This run uses the IHP SG13G2 PDK with a modified .lib file. The gates' delay, capacitance and power values were changed, so the results differ from those of the original IHP SG13G2. The other PDK files (.lef, .gds, wire RC) are unchanged.

<file path="src/rtl/riscv_pipe_pkg.sv">
// -----------------------------------------------------------------------------
// riscv_pipe_pkg
// Shared definitions for the 5-stage pipeline hazard logic:
//   - hz_state_e      : hazard-controller FSM state encodings
//   - FWD_*           : operand-forwarding select codes at the EX stage
//   - REG_X0          : index of the hard-wired zero register
//   - R_DM_NONE       : EX-stage read-dm code meaning "not a load"
//   - fwd_select()    : priority compare for one EX source operand
// -----------------------------------------------------------------------------
package riscv_pipe_pkg;

  typedef enum logic [1:0] {
    ST_RUN      = 2'd0,
    ST_MEM_WAIT = 2'd1,
    ST_REDIRECT = 2'd2,
    ST_LU_STALL = 2'd3
  } hz_state_e;

  localparam logic [1:0] FWD_REGFILE = 2'b00;
  localparam logic [1:0] FWD_EXMEM   = 2'b10;
  localparam logic [1:0] FWD_MEMWB   = 2'b01;

  localparam logic [4:0] REG_X0    = 5'd0;
  localparam logic [2:0] R_DM_NONE = 3'd0;

  // Select the freshest producer of source register rs. x0 is never
  // forwarded; the MEM-stage result is younger than WB, so it wins.
  function automatic logic [1:0] fwd_select(
    input logic       mem_w,
    input logic [4:0] mem_rd,
    input logic       wb_w,
    input logic [4:0] wb_rd,
    input logic [4:0] rs
  );
    logic [1:0] sel;
    sel = FWD_REGFILE;
    if (wb_w && (wb_rd != REG_X0) && (wb_rd == rs)) sel = FWD_MEMWB;
    if (mem_w && (mem_rd != REG_X0) && (mem_rd == rs)) sel = FWD_EXMEM;
    return sel;
  endfunction

endpackage

</file>
<file path="src/rtl/fwd_unit.sv">
// -----------------------------------------------------------------------------
// fwd_unit
// Pure combinational EX-stage operand-forwarding compare.
// Ports:
//   ex_rs1_i, ex_rs2_i     : EX-stage source registers
//   mem_rd_i, mem_w_reg_i  : EX/MEM destination and write enable
//   wb_rd_i,  wb_w_reg_i   : MEM/WB destination and write enable
//   fwd_a_o,  fwd_b_o      : operand selects (00 regfile, 10 EX/MEM, 01 MEM/WB)
// -----------------------------------------------------------------------------
module fwd_unit
  import riscv_pipe_pkg::*;
(
  input  logic [4:0] ex_rs1_i,
  input  logic [4:0] ex_rs2_i,
  input  logic [4:0] mem_rd_i,
  input  logic       mem_w_reg_i,
  input  logic [4:0] wb_rd_i,
  input  logic       wb_w_reg_i,
  output logic [1:0] fwd_a_o,
  output logic [1:0] fwd_b_o
);

  assign fwd_a_o = fwd_select(mem_w_reg_i, mem_rd_i, wb_w_reg_i, wb_rd_i, ex_rs1_i);
  assign fwd_b_o = fwd_select(mem_w_reg_i, mem_rd_i, wb_w_reg_i, wb_rd_i, ex_rs2_i);

endmodule

</file>
<file path="src/rtl/pipe_hazard_ctrl.sv">
// -----------------------------------------------------------------------------
// pipe_hazard_ctrl
// Central stall / flush / forwarding controller for the 5-stage pipeline.
// One FSM sequences load-use bubbles, taken-branch redirects and data-memory
// waits; forwarding selects come from the fwd_unit sub-module.
//
// Parameters:
//   REDIRECT_CYCLES : cycles IF/ID stays flushed after a taken branch (1..15)
//   MEM_TIMEOUT     : dmem wait cycles before the sticky timeout error (1..255)
//
// Ports:
//   clk, rst_n                       : clock, synchronous active-low reset
//   id_rs1/2, id_use_rs1/2           : ID-stage sources and use flags
//   ex_rd, ex_w_reg, ex_r_dm         : EX-stage destination, write, load code
//   ex_rs1/2, ex_branch_taken        : EX-stage sources, resolved-taken flag
//   mem_rd/mem_w_reg, wb_rd/wb_w_reg : MEM and WB destinations / writes
//   dmem_req, dmem_ready             : data-memory handshake
//   pc_en, if_id_en, id_ex_en, ex_mem_en : pipeline register load enables
//   if_id_flush, id_ex_flush         : bubble insertion
//   fwd_a, fwd_b                     : EX operand forwarding selects
//   state_o                          : current FSM state
//   mem_timeout_err                  : sticky dmem timeout, cleared by reset
//
// Optional feature (macro HAZ_PERF_CNT_EN): adds 32-bit wrapping counters
//   perf_lu_stalls, perf_redirects, perf_mem_wait_cycles.
// -----------------------------------------------------------------------------
module pipe_hazard_ctrl
  import riscv_pipe_pkg::*;
#(
  parameter int REDIRECT_CYCLES = 1,
  parameter int MEM_TIMEOUT     = 255
) (
  input  logic        clk,
  input  logic        rst_n,
  input  logic [4:0]  id_rs1,
  input  logic [4:0]  id_rs2,
  input  logic        id_use_rs1,
  input  logic        id_use_rs2,
  input  logic [4:0]  ex_rd,
  input  logic        ex_w_reg,
  input  logic [2:0]  ex_r_dm,
  input  logic [4:0]  ex_rs1,
  input  logic [4:0]  ex_rs2,
  input  logic        ex_branch_taken,
  input  logic [4:0]  mem_rd,
  input  logic [4:0]  wb_rd,
  input  logic        mem_w_reg,
  input  logic        wb_w_reg,
  input  logic        dmem_req,
  input  logic        dmem_ready,
  output logic        pc_en,
  output logic        if_id_en,
  output logic        id_ex_en,
  output logic        ex_mem_en,
  output logic        if_id_flush,
  output logic        id_ex_flush,
  output logic [1:0]  fwd_a,
  output logic [1:0]  fwd_b,
  output logic [1:0]  state_o,
  output logic        mem_timeout_err
`ifdef HAZ_PERF_CNT_EN
  ,
  output logic [31:0] perf_lu_stalls,
  output logic [31:0] perf_redirects,
  output logic [31:0] perf_mem_wait_cycles
`endif
);

  localparam logic [3:0] REDIR_LOAD  = 4'(REDIRECT_CYCLES - 1);
  localparam bit         REDIR_MULTI = (REDIRECT_CYCLES > 1);
  localparam logic [7:0] TIMEOUT     = 8'(MEM_TIMEOUT);

  hz_state_e  state_q, state_d;
  logic [3:0] redir_cnt_q, redir_cnt_d;
  logic [7:0] wait_cnt_q, wait_cnt_d;
  logic       err_q, err_d;

  logic       lu;
  logic       mw;
  logic [1:0] fwd_a_raw, fwd_b_raw;

  // Load in EX whose destination is read by the instruction in ID.
  assign lu = (ex_r_dm != R_DM_NONE) && ex_w_reg && (ex_rd != REG_X0) &&
              ((id_use_rs1 && (id_rs1 == ex_rd)) || (id_use_rs2 && (id_rs2 == ex_rd)));
  assign mw = dmem_req && !dmem_ready;

  fwd_unit u_fwd (
    .ex_rs1_i    (ex_rs1),
    .ex_rs2_i    (ex_rs2),
    .mem_rd_i    (mem_rd),
    .mem_w_reg_i (mem_w_reg),
    .wb_rd_i     (wb_rd),
    .wb_w_reg_i  (wb_w_reg),
    .fwd_a_o     (fwd_a_raw),
    .fwd_b_o     (fwd_b_raw)
  );

  assign fwd_a           = rst_n ? fwd_a_raw : FWD_REGFILE;
  assign fwd_b           = rst_n ? fwd_b_raw : FWD_REGFILE;
  assign state_o         = state_q;
  assign mem_timeout_err = err_q;

  always_comb begin
    // NOTE: every variable written here gets a default first so that no
    // path leaves it unassigned, which would infer a latch.
    state_d     = state_q;
    redir_cnt_d = redir_cnt_q;
    wait_cnt_d  = wait_cnt_q;
    err_d       = err_q;
    pc_en       = 1'b1;
    if_id_en    = 1'b1;
    id_ex_en    = 1'b1;
    ex_mem_en   = 1'b1;
    if_id_flush = 1'b0;
    id_ex_flush = 1'b0;

    case (state_q)
      ST_MEM_WAIT: begin
        // A branch or load-use seen on the release edge is picked up in RUN
        // on the next cycle if the EX stage still presents it.
        if (dmem_ready) begin
          state_d    = ST_RUN;
          wait_cnt_d = '0;
        end else begin
          pc_en     = 1'b0;
          if_id_en  = 1'b0;
          id_ex_en  = 1'b0;
          ex_mem_en = 1'b0;
          if (wait_cnt_q != TIMEOUT) wait_cnt_d = wait_cnt_q + 8'd1;
          if (wait_cnt_d == TIMEOUT) err_d = 1'b1;
        end
      end

      default: begin
        // RUN, LU_STALL and REDIRECT share one priority chain: mw > taken > lu.
        if (mw) begin
          pc_en       = 1'b0;
          if_id_en    = 1'b0;
          id_ex_en    = 1'b0;
          ex_mem_en   = 1'b0;
          state_d     = ST_MEM_WAIT;
          redir_cnt_d = '0;
        end else if (ex_branch_taken) begin
          if_id_flush = 1'b1;
          id_ex_flush = 1'b1;
          redir_cnt_d = REDIR_LOAD;
          state_d     = REDIR_MULTI ? ST_REDIRECT : ST_RUN;
        end else if (lu && (state_q == ST_RUN)) begin
          // Only RUN evaluates lu: LU_STALL has already bubbled the load, and
          // during REDIRECT the ID stage holds a flushed slot.
          pc_en       = 1'b0;
          if_id_en    = 1'b0;
          id_ex_flush = 1'b1;
          state_d     = ST_LU_STALL;
        end else if (state_q == ST_REDIRECT) begin
          if_id_flush = 1'b1;
          if (redir_cnt_q <= 4'd1) begin
            redir_cnt_d = '0;
            state_d     = ST_RUN;
          end else begin
            redir_cnt_d = redir_cnt_q - 4'd1;
          end
        end else begin
          state_d = ST_RUN;
        end
      end
    endcase

    // Reset holds the whole pipeline frozen and bubbled.
    if (!rst_n) begin
      pc_en       = 1'b0;
      if_id_en    = 1'b0;
      id_ex_en    = 1'b0;
      ex_mem_en   = 1'b0;
      if_id_flush = 1'b1;
      id_ex_flush = 1'b1;
    end
  end

  always_ff @(posedge clk) begin
    // NOTE: sequential state uses non-blocking assignments so every register
    // samples the pre-edge values regardless of statement order.
    if (!rst_n) begin
      state_q     <= ST_RUN;
      redir_cnt_q <= '0;
      wait_cnt_q  <= '0;
      err_q       <= 1'b0;
    end else begin
      state_q     <= state_d;
      redir_cnt_q <= redir_cnt_d;
      wait_cnt_q  <= wait_cnt_d;
      err_q       <= err_d;
    end
  end

`ifdef HAZ_PERF_CNT_EN
  logic        lu_bubble;
  logic        redirect_acc;
  logic [31:0] perf_lu_q, perf_red_q, perf_mw_q;

  assign lu_bubble    = (state_q == ST_RUN) && !mw && !ex_branch_taken && lu;
  assign redirect_acc = (state_q != ST_MEM_WAIT) && !mw && ex_branch_taken;

  always_ff @(posedge clk) begin
    if (!rst_n) begin
      perf_lu_q  <= '0;
      perf_red_q <= '0;
      perf_mw_q  <= '0;
    end else begin
      if (lu_bubble)                perf_lu_q  <= perf_lu_q + 32'd1;
      if (redirect_acc)             perf_red_q <= perf_red_q + 32'd1;
      if (state_q == ST_MEM_WAIT)   perf_mw_q  <= perf_mw_q + 32'd1;
    end
  end

  assign perf_lu_stalls       = perf_lu_q;
  assign perf_redirects       = perf_red_q;
  assign perf_mem_wait_cycles = perf_mw_q;
`endif

endmodule

</file>
<file path="config.mk">
export PLATFORM = ihp-sg13g2
export DESIGN_NAME = pipe_hazard_ctrl
export DESIGN_NICKNAME = d
export VERILOG_FILES = /design/src/rtl/riscv_pipe_pkg.sv /design/src/rtl/fwd_unit.sv /design/src/rtl/pipe_hazard_ctrl.sv
export SDC_FILE = /design/constraint.sdc
export NUM_CORES = 1
export LEC_CHECK = 0
export ABC_AREA = 1
export BUFFER_PORTS_ARGS = -buffer_cell sg13g2_buf_4
export CAP_MARGIN = 20
export CORE_ASPECT_RATIO = 0.9
export CORE_MARGIN = 25
export CORE_UTILIZATION = 40
export DETAILED_ROUTE_END_ITERATION = 16
export LIB_FILES = /design/modified/sg13g2_stdcell_typ_1p20V_25C.lib
export PLACE_DENSITY_LB_ADDON = 0.2
export SLEW_MARGIN = 20
export SYNTH_ARGS = -nofsm -noshare
export SYNTH_HDL_FRONTEND = slang
export SYNTH_SLANG_ARGS = --single-unit
</file>
<file path="constraint.sdc">
create_clock -name clk -period 0.89 [get_ports clk]
set_clock_uncertainty 0.2 [all_clocks]
set_input_delay 0.089 -clock clk [delete_from_list [all_inputs] [get_ports clk]]
set_output_delay 0.089 -clock clk [all_outputs]
set_load 0.02 [all_outputs]
</file>
<file path="ihp-sg13g2_excerpts/config.mk">
# From ihp-sg13g2/config.mk (excerpt)
# A value set with ?= is a default, which the design's own settings replace.
export DONT_USE_CELLS += \
sg13g2_lgcp_1 \
sg13g2_sighold \
sg13g2_slgcp_1 \
sg13g2_dfrbp_2
export IO_PLACER_V ?= Metal2
export IO_PLACER_H ?= Metal3
export MIN_ROUTING_LAYER    ?= Metal2
export MAX_ROUTING_LAYER    ?= Metal5
</file>
<file path="ihp-sg13g2_excerpts/tech.lef">
# From ihp-sg13g2/lef/sg13g2_tech.lef (excerpt)
LAYER Metal2
  TYPE ROUTING ;
  DIRECTION VERTICAL ;
  PITCH 0.48 ;
  WIDTH 0.20 ;
END Metal2
LAYER Metal3
  TYPE ROUTING ;
  DIRECTION HORIZONTAL ;
  PITCH 0.42 ;
  WIDTH 0.20 ;
END Metal3
LAYER Metal4
  TYPE ROUTING ;
  DIRECTION VERTICAL ;
  PITCH 0.48 ;
  WIDTH 0.20 ;
END Metal4
LAYER Metal5
  TYPE ROUTING ;
  DIRECTION HORIZONTAL ;
  PITCH 0.42 ;
  WIDTH 0.20 ;
END Metal5
# From ihp-sg13g2/lef/sg13g2_stdcell.lef (excerpt)
SITE CoreSite
  CLASS CORE ;
  SIZE 0.48 BY 3.78 ;
END CoreSite
</file>
<file path="ihp-sg13g2_excerpts/setRC.tcl">
# From ihp-sg13g2/setRC.tcl (excerpt)
# Resistance in kohm and capacitance in pF, per um of wire. Final timing uses extracted values instead.
set_layer_rc -layer Metal2 -resistance 2.53519E-03 -capacitance 1.69121E-04
set_layer_rc -layer Metal3 -resistance 1.54329E-03 -capacitance 1.82832E-04
set_layer_rc -layer Metal4 -resistance 6.31424E-04 -capacitance 1.66454E-04
set_layer_rc -layer Metal5 -resistance 6.84051E-04 -capacitance 8.57431E-05
set_wire_rc -signal -resistance 2.07259E-03 -capacitance 1.73072E-04
set_wire_rc -clock -resistance 2.48603E-03 -capacitance 1.44812E-04
</file>
<file path="ihp-sg13g2_excerpts/modified/cells.lib">
/* modified .lib (not the original values) */
/* Excerpt of the modified library that the flow read. It holds, for a selection of cell families,
   the type with the most total area after synthesis. It also covers part of the worst setup path
   after layout. Some of that path's arcs have their delay table, with only the index points near
   the path's slews and loads. Where several tables fit an arc's edges, the slowest sets its delay;
   tables that set no delay on this path are left out. Further tables are examples, with their first
   few index points only. Other cells, attributes and tables are omitted. */
/* /design/modified/sg13g2_stdcell_typ_1p20V_25C.lib (modified) */
library (sg13g2_stdcell_typ_1p20V_25C) {
  delay_model : table_lookup;
  capacitive_load_unit (1,pf);
  leakage_power_unit : "1pW";
  time_unit : "1ns";
  voltage_unit : "1V";
  input_threshold_pct_fall : 50;
  input_threshold_pct_rise : 50;
  nom_voltage : 1.2;
  output_threshold_pct_fall : 50;
  output_threshold_pct_rise : 50;
  slew_lower_threshold_pct_fall : 20;
  slew_lower_threshold_pct_rise : 20;
  slew_upper_threshold_pct_fall : 80;
  slew_upper_threshold_pct_rise : 80;
  power_lut_template (POWER_7x7ds1) {
    variable_1 : input_transition_time;
    variable_2 : total_output_net_capacitance;
  }
  lu_table_template (TIMING_DELAY_7x7ds1) {
    variable_1 : input_net_transition;
    variable_2 : total_output_net_capacitance;
  }
  power_lut_template (passive_POWER_7x1ds1) {
    variable_1 : input_transition_time;
  }
  cell (sg13g2_a21oi_1) {
    area : 9.072;
    cell_leakage_power : 121.346;
    pin (Y) {
      direction : "output";
      function : "!((A1*A2)+B1)";
    }
    pin (A1) {
      direction : "input";
      capacitance : 0.00289336;
    }
    pin (A2) {
      direction : "input";
      capacitance : 0.00292751;
    }
    pin (B1) {
      direction : "input";
      capacitance : 0.00276316;
    }
  }
  cell (sg13g2_a21oi_2) {
    area : 14.5152;
    pin (Y) {
      direction : "output";
      function : "!((A1*A2)+B1)";
      timing () {
        related_pin : "B1";
        timing_sense : negative_unate;
        timing_type : combinational;
        when : "(A1 * !A2)";
        cell_rise (TIMING_DELAY_7x7ds1) {
          index_1 ("0.0186, 0.0966, 0.174");
          index_2 ("0.001, 0.0468, 0.078");
          values ( \
            "0.0229135, 0.101003, 0.152607", \
            "0.037651, 0.121087, 0.172825", \
            "0.0462663, 0.140411, 0.192749" \
          );
        }
      }
    }
    pin (A1) {
      direction : "input";
      capacitance : 0.00558052;
    }
    pin (A2) {
      direction : "input";
      capacitance : 0.00583707;
    }
    pin (B1) {
      direction : "input";
      capacitance : 0.00541451;
    }
  }
  cell (sg13g2_and2_1) {
    area : 9.072;
    cell_leakage_power : 242.194;
    pin (X) {
      direction : "output";
      function : "(A*B)";
    }
    pin (A) {
      direction : "input";
      capacitance : 0.00211032;
    }
    pin (B) {
      direction : "input";
      capacitance : 0.00210498;
    }
  }
  cell (sg13g2_and3_1) {
    area : 12.7008;
    pin (X) {
      direction : "output";
      function : "(A*B*C)";
      timing () {
        related_pin : "B";
        timing_sense : positive_unate;
        timing_type : combinational;
        cell_rise (TIMING_DELAY_7x7ds1) {
          index_1 ("0.0186, 0.0966");
          index_2 ("0.001, 0.0234");
          values ( \
            "0.0703644, 0.123946", \
            "0.0921445, 0.146238" \
          );
        }
      }
    }
    pin (A) {
      direction : "input";
      capacitance : 0.00210465;
    }
    pin (B) {
      direction : "input";
      capacitance : 0.00208696;
    }
    pin (C) {
      direction : "input";
      capacitance : 0.00209366;
    }
  }
  cell (sg13g2_buf_1) {
    area : 7.2576;
    cell_leakage_power : 145.618;
    pin (X) {
      direction : "output";
      function : "A";
    }
    pin (A) {
      direction : "input";
      capacitance : 0.00181071;
    }
  }
  cell (sg13g2_buf_8) {
    area : 23.5872;
    pin (X) {
      direction : "output";
      function : "A";
      timing () {
        related_pin : "A";
        timing_sense : positive_unate;
        timing_type : combinational;
        cell_fall (TIMING_DELAY_7x7ds1) {
          index_1 ("0.0186, 0.0966");
          index_2 ("0.001, 0.1872, 0.312");
          values ( \
            "0.0529543, 0.108011, 0.138014", \
            "0.0841663, 0.140239, 0.170292" \
          );
        }
      }
    }
    pin (A) {
      direction : "input";
      capacitance : 0.00685262;
    }
  }
  cell (sg13g2_dfrbpq_1) {
    area : 48.9888;
    cell_leakage_power : 867.877;
    pin (Q) {
      direction : "output";
      function : "IQ";
    }
    pin (CLK) {
      direction : "input";
      capacitance : 0.00254811;
      internal_power () {
        rise_power (passive_POWER_7x1ds1) {
          index_1 ("0.0186, 0.0966, 0.174");
          values ( \
            "0.00994212, 0.00959445, 0.00961821" \
          );
        }
      }
    }
    pin (D) {
      direction : "input";
      capacitance : 0.00130605;
    }
    pin (RESET_B) {
      direction : "input";
      capacitance : 0.00467973;
    }
    ff (IQ,IQN) {
      clear : "RESET_B'";
      clocked_on : "CLK";
      next_state : "D";
    }
  }
  cell (sg13g2_dfrbpq_2) {
    area : 50.8032;
    pin (Q) {
      direction : "output";
      function : "IQ";
      timing () {
        related_pin : "CLK";
        timing_sense : non_unate;
        timing_type : rising_edge;
        cell_fall (TIMING_DELAY_7x7ds1) {
          index_1 ("0.0186, 0.0966, 0.174");
          index_2 ("0.001, 0.0468");
          values ( \
            "0.128433, 0.17646", \
            "0.157367, 0.205339", \
            "0.17686, 0.224828" \
          );
        }
      }
    }
    pin (CLK) {
      direction : "input";
      capacitance : 0.00255674;
    }
    pin (D) {
      direction : "input";
      capacitance : 0.00130942;
    }
    pin (RESET_B) {
      direction : "input";
      capacitance : 0.00472026;
    }
    ff (IQ,IQN) {
      clear : "RESET_B'";
      clocked_on : "CLK";
      next_state : "D";
    }
  }
  cell (sg13g2_inv_1) {
    area : 5.4432;
    cell_leakage_power : 65.5233;
    pin (Y) {
      direction : "output";
      function : "!(A)";
    }
    pin (A) {
      direction : "input";
      capacitance : 0.00266673;
    }
  }
  cell (sg13g2_inv_2) {
    area : 7.2576;
    pin (Y) {
      direction : "output";
      function : "!(A)";
      timing () {
        related_pin : "A";
        timing_sense : negative_unate;
        timing_type : combinational;
        cell_rise (TIMING_DELAY_7x7ds1) {
          index_1 ("0.0186, 0.0966, 0.174");
          index_2 ("0.001, 0.0468");
          values ( \
            "0.0109079, 0.0514243", \
            "0.0205347, 0.0772968", \
            "0.0252092, 0.0976641" \
          );
        }
      }
    }
    pin (A) {
      direction : "input";
      capacitance : 0.00527764;
    }
  }
  cell (sg13g2_nand2_1) {
    area : 7.2576;
    cell_leakage_power : 116.181;
    pin (Y) {
      direction : "output";
      function : "!(A*B)";
      internal_power () {
        related_pin : "B";
        rise_power (POWER_7x7ds1) {
          index_1 ("0.0186, 0.0966, 0.174");
          index_2 ("0.001, 0.0234");
          values ( \
            "0.00178388, 0.0019188", \
            "0.00164437, 0.00179431", \
            "0.00175076, 0.00173792" \
          );
        }
      }
    }
    pin (A) {
      direction : "input";
      capacitance : 0.00256848;
    }
    pin (B) {
      direction : "input";
      capacitance : 0.00265053;
    }
  }
  cell (sg13g2_nand2_2) {
    area : 10.8864;
    pin (Y) {
      direction : "output";
      function : "!(A*B)";
      timing () {
        related_pin : "A";
        timing_sense : negative_unate;
        timing_type : combinational;
        cell_fall (TIMING_DELAY_7x7ds1) {
          index_1 ("0.0186, 0.0966");
          index_2 ("0.001, 0.0468");
          values ( \
            "0.0205417, 0.0950804", \
            "0.0360115, 0.125715" \
          );
        }
      }
    }
    pin (A) {
      direction : "input";
      capacitance : 0.00497654;
    }
    pin (B) {
      direction : "input";
      capacitance : 0.00508469;
    }
  }
  cell (sg13g2_nor2_1) {
    area : 7.2576;
    cell_leakage_power : 113.605;
    pin (Y) {
      direction : "output";
      function : "!(A+B)";
      timing () {
        related_pin : "A";
        timing_sense : negative_unate;
        timing_type : combinational;
        cell_rise (TIMING_DELAY_7x7ds1) {
          index_1 ("0.0186, 0.0966");
          index_2 ("0.001, 0.0234");
          values ( \
            "0.0343973, 0.141792", \
            "0.0538007, 0.167313" \
          );
        }
      }
    }
    pin (A) {
      direction : "input";
      capacitance : 0.00264539;
    }
    pin (B) {
      direction : "input";
      capacitance : 0.00253958;
    }
  }
  cell (sg13g2_o21ai_1) {
    area : 9.072;
    cell_leakage_power : 149.435;
    pin (Y) {
      direction : "output";
      function : "!((A1+A2)*B1)";
      timing () {
        related_pin : "A1";
        timing_sense : negative_unate;
        timing_type : combinational;
        cell_rise (TIMING_DELAY_7x7ds1) {
          index_1 ("0.0186, 0.0966");
          index_2 ("0.001, 0.0234, 0.039");
          values ( \
            "0.0614942, 0.205737, 0.304505", \
            "0.0877204, 0.235549, 0.334578" \
          );
        }
      }
    }
    pin (A1) {
      direction : "input";
      capacitance : 0.00333783;
    }
    pin (A2) {
      direction : "input";
      capacitance : 0.00330719;
    }
    pin (B1) {
      direction : "input";
      capacitance : 0.00317753;
    }
  }
  cell (sg13g2_tiehi) {
    area : 7.2576;
    cell_leakage_power : 116.132;
    pin (L_HI) {
      direction : "output";
      function : "1";
    }
  }
  cell (sg13g2_xnor2_1) {
    area : 14.5152;
    cell_leakage_power : 409.011;
    pin (Y) {
      direction : "output";
      function : "!(A^B)";
      timing () {
        related_pin : "A";
        timing_sense : non_unate;
        timing_type : combinational;
        cell_rise (TIMING_DELAY_7x7ds1) {
          index_1 ("0.0186, 0.0966, 0.174");
          index_2 ("0.001, 0.0234");
          values ( \
            "0.0342695, 0.117441", \
            "0.0516208, 0.137707", \
            "0.0623997, 0.155211" \
          );
        }
      }
      internal_power () {
        related_pin : "B";
        rise_power (POWER_7x7ds1) {
          index_1 ("0.0186, 0.0966, 0.174");
          index_2 ("0.001, 0.0234, 0.039");
          values ( \
            "0.00843194, 0.0083969, 0.0082056", \
            "0.00807452, 0.00824163, 0.00820102", \
            "0.00808043, 0.0082564, 0.00819811" \
          );
        }
      }
    }
    pin (A) {
      direction : "input";
      capacitance : 0.00444121;
    }
    pin (B) {
      direction : "input";
      capacitance : 0.00401976;
    }
  }
}
</file>
The following results are with the modified .lib, not the original.
Cells and area after synthesis, for the excerpt's cell types
{"cell": "dfrbpq_1", "count": 15, "total_area_um2": 734.8}
{"cell": "nand2_1", "count": 31, "total_area_um2": 225.0}
{"cell": "xnor2_1", "count": 15, "total_area_um2": 217.7}
{"cell": "a21oi_1", "count": 23, "total_area_um2": 208.7}
{"cell": "inv_1", "count": 35, "total_area_um2": 190.5}
{"cell": "nor2_1", "count": 17, "total_area_um2": 123.4}
{"cell": "o21ai_1", "count": 6, "total_area_um2": 54.4}
{"cell": "buf_1", "count": 4, "total_area_um2": 29.0}
{"cell": "and2_1", "count": 2, "total_area_um2": 18.1}
{"cell": "a21oi_2", "count": 1, "total_area_um2": 14.5}
{"cell": "and3_1", "count": 1, "total_area_um2": 12.7}
{"cell": "tiehi", "count": 1, "total_area_um2": 7.3}
{"cell": "types not in the excerpt (13)", "count": 55, "total_area_um2": 636.7}
{"cell": "all cells", "count": 206, "total_area_um2": 2472.9}

Slew, load and delay along the final worst setup path
Loads are pin plus wire capacitance. Wire resistance can move a delay away from a plain table lookup.
{"block": "layout_launch", "path_kind": "reg2out", "launch_clock_arrival_ns": 0.1418}
{"cell": "dfrbpq_2", "arc": "CLK -> Q", "edges": "rise -> fall", "wire_delay_in_ns": 0.0000, "in_slew_ns": 0.0280, "load_pF": 0.0103, "cell_delay_ns": 0.1416}
{"cell": "inv_2", "arc": "A -> Y", "edges": "fall -> rise", "wire_delay_in_ns": 0.0002, "in_slew_ns": 0.0226, "load_pF": 0.0060, "cell_delay_ns": 0.0159}
{"cell": "and3_1", "arc": "B -> X", "edges": "rise -> rise", "wire_delay_in_ns": 0.0000, "in_slew_ns": 0.0122, "load_pF": 0.0066, "cell_delay_ns": 0.0819}
{"cell": "nand3b_1", "arc": "B -> Y", "edges": "rise -> fall", "wire_delay_in_ns": 0.0001, "in_slew_ns": 0.0313, "load_pF": 0.0058, "cell_delay_ns": 0.0666}
{"cell": "a21oi_2", "arc": "B1 -> Y", "edges": "fall -> rise", "wire_delay_in_ns": 0.0000, "in_slew_ns": 0.0545, "load_pF": 0.0085, "cell_delay_ns": 0.0428}
{"cell": "nand2_2", "arc": "A -> Y", "edges": "rise -> fall", "wire_delay_in_ns": 0.0001, "in_slew_ns": 0.0368, "load_pF": 0.0092, "cell_delay_ns": 0.0381}
{"cell": "nand2_2", "arc": "A -> Y", "edges": "fall -> rise", "wire_delay_in_ns": 0.0001, "in_slew_ns": 0.0304, "load_pF": 0.0061, "cell_delay_ns": 0.0230}
{"cell": "nand2_2", "arc": "A -> Y", "edges": "rise -> fall", "wire_delay_in_ns": 0.0001, "in_slew_ns": 0.0226, "load_pF": 0.0064, "cell_delay_ns": 0.0302}
{"cell": "and2_2", "arc": "A -> X", "edges": "fall -> fall", "wire_delay_in_ns": 0.0000, "in_slew_ns": 0.0232, "load_pF": 0.0167, "cell_delay_ns": 0.0666}
{"cell": "buf_8", "arc": "A -> X", "edges": "fall -> fall", "wire_delay_in_ns": 0.0002, "in_slew_ns": 0.0284, "load_pF": 0.0287, "cell_delay_ns": 0.0648}
{"block": "layout_path_end", "arrival_ns": 0.7148, "required_ns": 0.6010, "setup_slack_ns": -0.1138}

The following results are with the modified .lib, not the original.
==> results.md <==
* Post-synthesis cell area at 0.00247 mm2
* Fill count at 287
* Die span in x at 133 um
* Core footprint at 0.00589 mm2
* Final antenna-violating net count at 0
* Failing checks: negative hold slack, negative setup slack
* Standard-cell row count at 19
* Util after Layout at 70.0%
* Syn. warnings at 1
* Drt via density at 4.90
* Most frequent cells in the layout: 60 x buf_4, 31 x buf_1, 30 x inv_1
* Via count at 1,596
* Clock power share at 20.5%
* Synth cell types at 25
* Fin crit share at 113%
* CP peak stage delay at 140 ps
* # IOs at 61
* Detailed Place HPWL at 5370 um
* Crit-path cells: inv_2, and3_1, nand3b_1, a21oi_2, nand2_2, nand2_2, nand2_2, and2_2, buf_8
* Total grt overflow at 0
* Clock sink total at 15
* Commonest non-fill, non-tap cell in the layout: buf_4
* Routability congestion estimate at 0.557
* Pins Over Slew Limit at 0
* WL/cell at 20.3 um
* Worst Setup Path Type: reg -> out
* Longest Clk Path Bufs at 2
* Max-fanout violation count at 0
* Final worst setup slack at -114 ps
* Worst setup SP type: register
* Hold Path Cell Cnt at 4
* DRC at 0
* Worst hold path class: in -> reg
* Total Wirelength at 6610 um
* Worst EP arrival at 710 ps
* Total global-route track usage at 5.32%
* Sequential share of power at 54.3%
* Multi-input gate area at 0.00164 mm2
* Largest net degree at the start of global routing at 9
* Seq/Total Area, Yosys at 29.7%
* Final min period at 1000 ps
* Final Hold Viols at 2
* Antenna Cells at 0
* Pre-Repair DR Iteration Count at 4
* FF-to-FF path depth at 12
* Worst-Skew Late Latency at 150 ps
* Syn-to-layout area delta at 66.8%
* Syn Inst Count at 206
* Die Span Y at 125 um
* Unrepaired setup endpoints after global routing: yes
* CTS Buf Count at 5
* Yosys reg bits at 15
* Max H-tree Level at 2
* Pwr/cell area at 381 mW/mm2
* Final setup TNS at -1140 ps
* Internal power at 0.00123 W
* Worst slew margin at 94.9%
* Slew @ Worst Pin at 128 ps
* Max-Cap Viols at 0
* Initial core utilization at 42.0%
* Die area at 0.0166 mm2
* Vias in the first global route at 1,670
* First-pass GRT wire length at 9920 um
* Most frequent cell on the critical path: nand2_2
* CP max-delay cell: dfrbpq_2
* VDD IR-drop max at 0.00299 V
* CP max FO at 2
* DRT iter0 DRCs at 46
* Total net switching power at 0.000340 W
* Hold_ws at -11.8 ps
* Avg Cell Area, Syn at 12.0 um2
* Outcome: complete, but fails checks
* Setup crit end kind: output port
* CTS tree: built
* CTS clock-pin slew for the worst setup and hold paths at 30 ps
* FMAX at 996 MHz
* # Taps at 0
* Switching Fraction at 21.7%
* Setup-failing EPs final at 19
* Storage cell area at 740 um2
* Fin nets at 374
* Share of cells above drive strength 1 at 35.3%
* CTS Root Buffer Type: buf_4
* Antenna violations before repair at 0
* Leakage at 252 nW
* IO Port Bufs at 60
* Combinational Power Share at 25.2%
* Critical Path RT at 600 ps
[worst paths after layout]
check | endpoint | slack (ps) | from
worst min-delay path | redir_cnt_q[3]$_SDFFE_PN0P_ | -10 | ex_branch_taken
worst min register to register | redir_cnt_q[2]$_SDFFE_PN0P_ | 0 | redir_cnt_q[2]$_SDFFE_PN0P_
worst max-delay path | if_id_en | -110 | state_o[0]$_SDFFE_PN0P_
worst max register to register | state_o[0]$_SDFFE_PN0P_ | -80 | state_o[0]$_SDFFE_PN0P_
[synthesized netlist by cell type]
cell | count | share of area, %
nor3_1 | 6 | 2.2
buf_4 | 1 | 0.59
o21ai_1 | 6 | 2.2
inv_1 | 35 | 7.7
a22oi_1 | 3 | 1.3
nor2_2 | 2 | 0.88
a21oi_1 | 23 | 8.4
nor4_1 | 3 | 1.3
nand2b_1 | 8 | 2.9
nand3_1 | 7 | 2.6
dfrbpq_1 | 15 | 30
nor2_1 | 17 | 5.0
nand4_1 | 3 | 1.3
xnor2_1 | 15 | 8.8
tiehi | 1 | 0.29
a21o_1 | 2 | 1.0
and3_1 | 1 | 0.51
buf_1 | 4 | 1.2
xor2_1 | 13 | 7.6
a221oi_1 | 3 | 1.8
nor3_2 | 1 | 0.66
a21oi_2 | 1 | 0.59
and2_1 | 2 | 0.73
nand3b_1 | 3 | 1.5
nand2_1 | 31 | 9.1
[timing repair]
action,4_1_cts,5_1_grt
endpoints found under the hold margin,8,3
endpoints found under the setup margin,10,24
hold buffers,6,1
resized for setup,27,20
setup buffers,13,4
pin swaps,5,10
[power by group through the flow]
stage | logic (W) | clock network, W | registers, W
6_report | 0.000395 | 0.000322 | 0.000853
3_5_place_dp | 0.000335 | 0 | 0.000859
4_1_cts | 0.000380 | 0.000329 | 0.000852
3_3_place_gp | 0.000332 | 0 | 0.000859
5_1_grt | 0.000433 | 0.000361 | 0.000854
2_1_floorplan | 0.000163 | 0 | 0.000861
[cell families (layout without fill, tap and decap cells)]
| group | after synthesis | count (layout) | share of synthesized area (%) |
|---|---|---|---|
| DFF | 15 | 15 | 29.7 |
| and+or+nand+nor | 84 | 84 | 28.8 |
| xor gates and xnor gates | 28 | 28 | 16.4 |
| buffers and inverters | 40 | 146 | 9.46 |
| other | 1 | 15 | 0.293 |
| AOI/OAI and AO/OA | 38 | 38 | 15.3 |
[flip-flops by register name, summed over array words and instances, names as in the netlist]
register,cells
mem_timeout_err,1
redir_cnt_q,4
state_o,2
wait_cnt_q,8
[cell type report]
| type | count | area share (%) |
|---|---|---|
| clock buffers | 6 | 1.93 |
| inverters | 35 | 4.88 |
| tie cells | 15 | 2.64 |
| flip-flops and latches | 15 | 17.9 |
| clock inverters | 1 | 0.132 |
| repair buffers | 104 | 32.7 |
| multi-input cells | 150 | 39.8 |
[through the flow]
step	std cells	setup WS [ps]	hold WS [ps]	power, W	instance area (um2)
2_1_floorplan	220	-14.3	-57.7	0.00102	2590
3_3_place_gp	300	-42.8	-9.25	0.00119	3600
3_5_place_dp	300	-61.0	-9.52	0.00119	3600
4_1_cts	326	-124	-9.09	0.00156	4020
5_1_grt	326	-171	-0.869	0.00165	4130
6_report	326	-114	-11.8	0.00157	4130
[critical path, delay by kind of cell (launching register included)]
kind | cells | cell delay (ps)
AOI/OAI and AO/OA | 1 | 40
DFF | 1 | 140
buffers and inverters | 2 | 80
and+or+nand+nor | 6 | 310
[layer usage]
metal	vias to the layer above	wire (um)	share of wire, %	track usage (%)
Metal5	-	0	0	0
Metal4	0	30	0.45	0
Metal3	6	3460	52	10.3
Metal2	693	3120	47	10.9
Metal1	897	-	-	-
(Power assumes the default switching activity.)
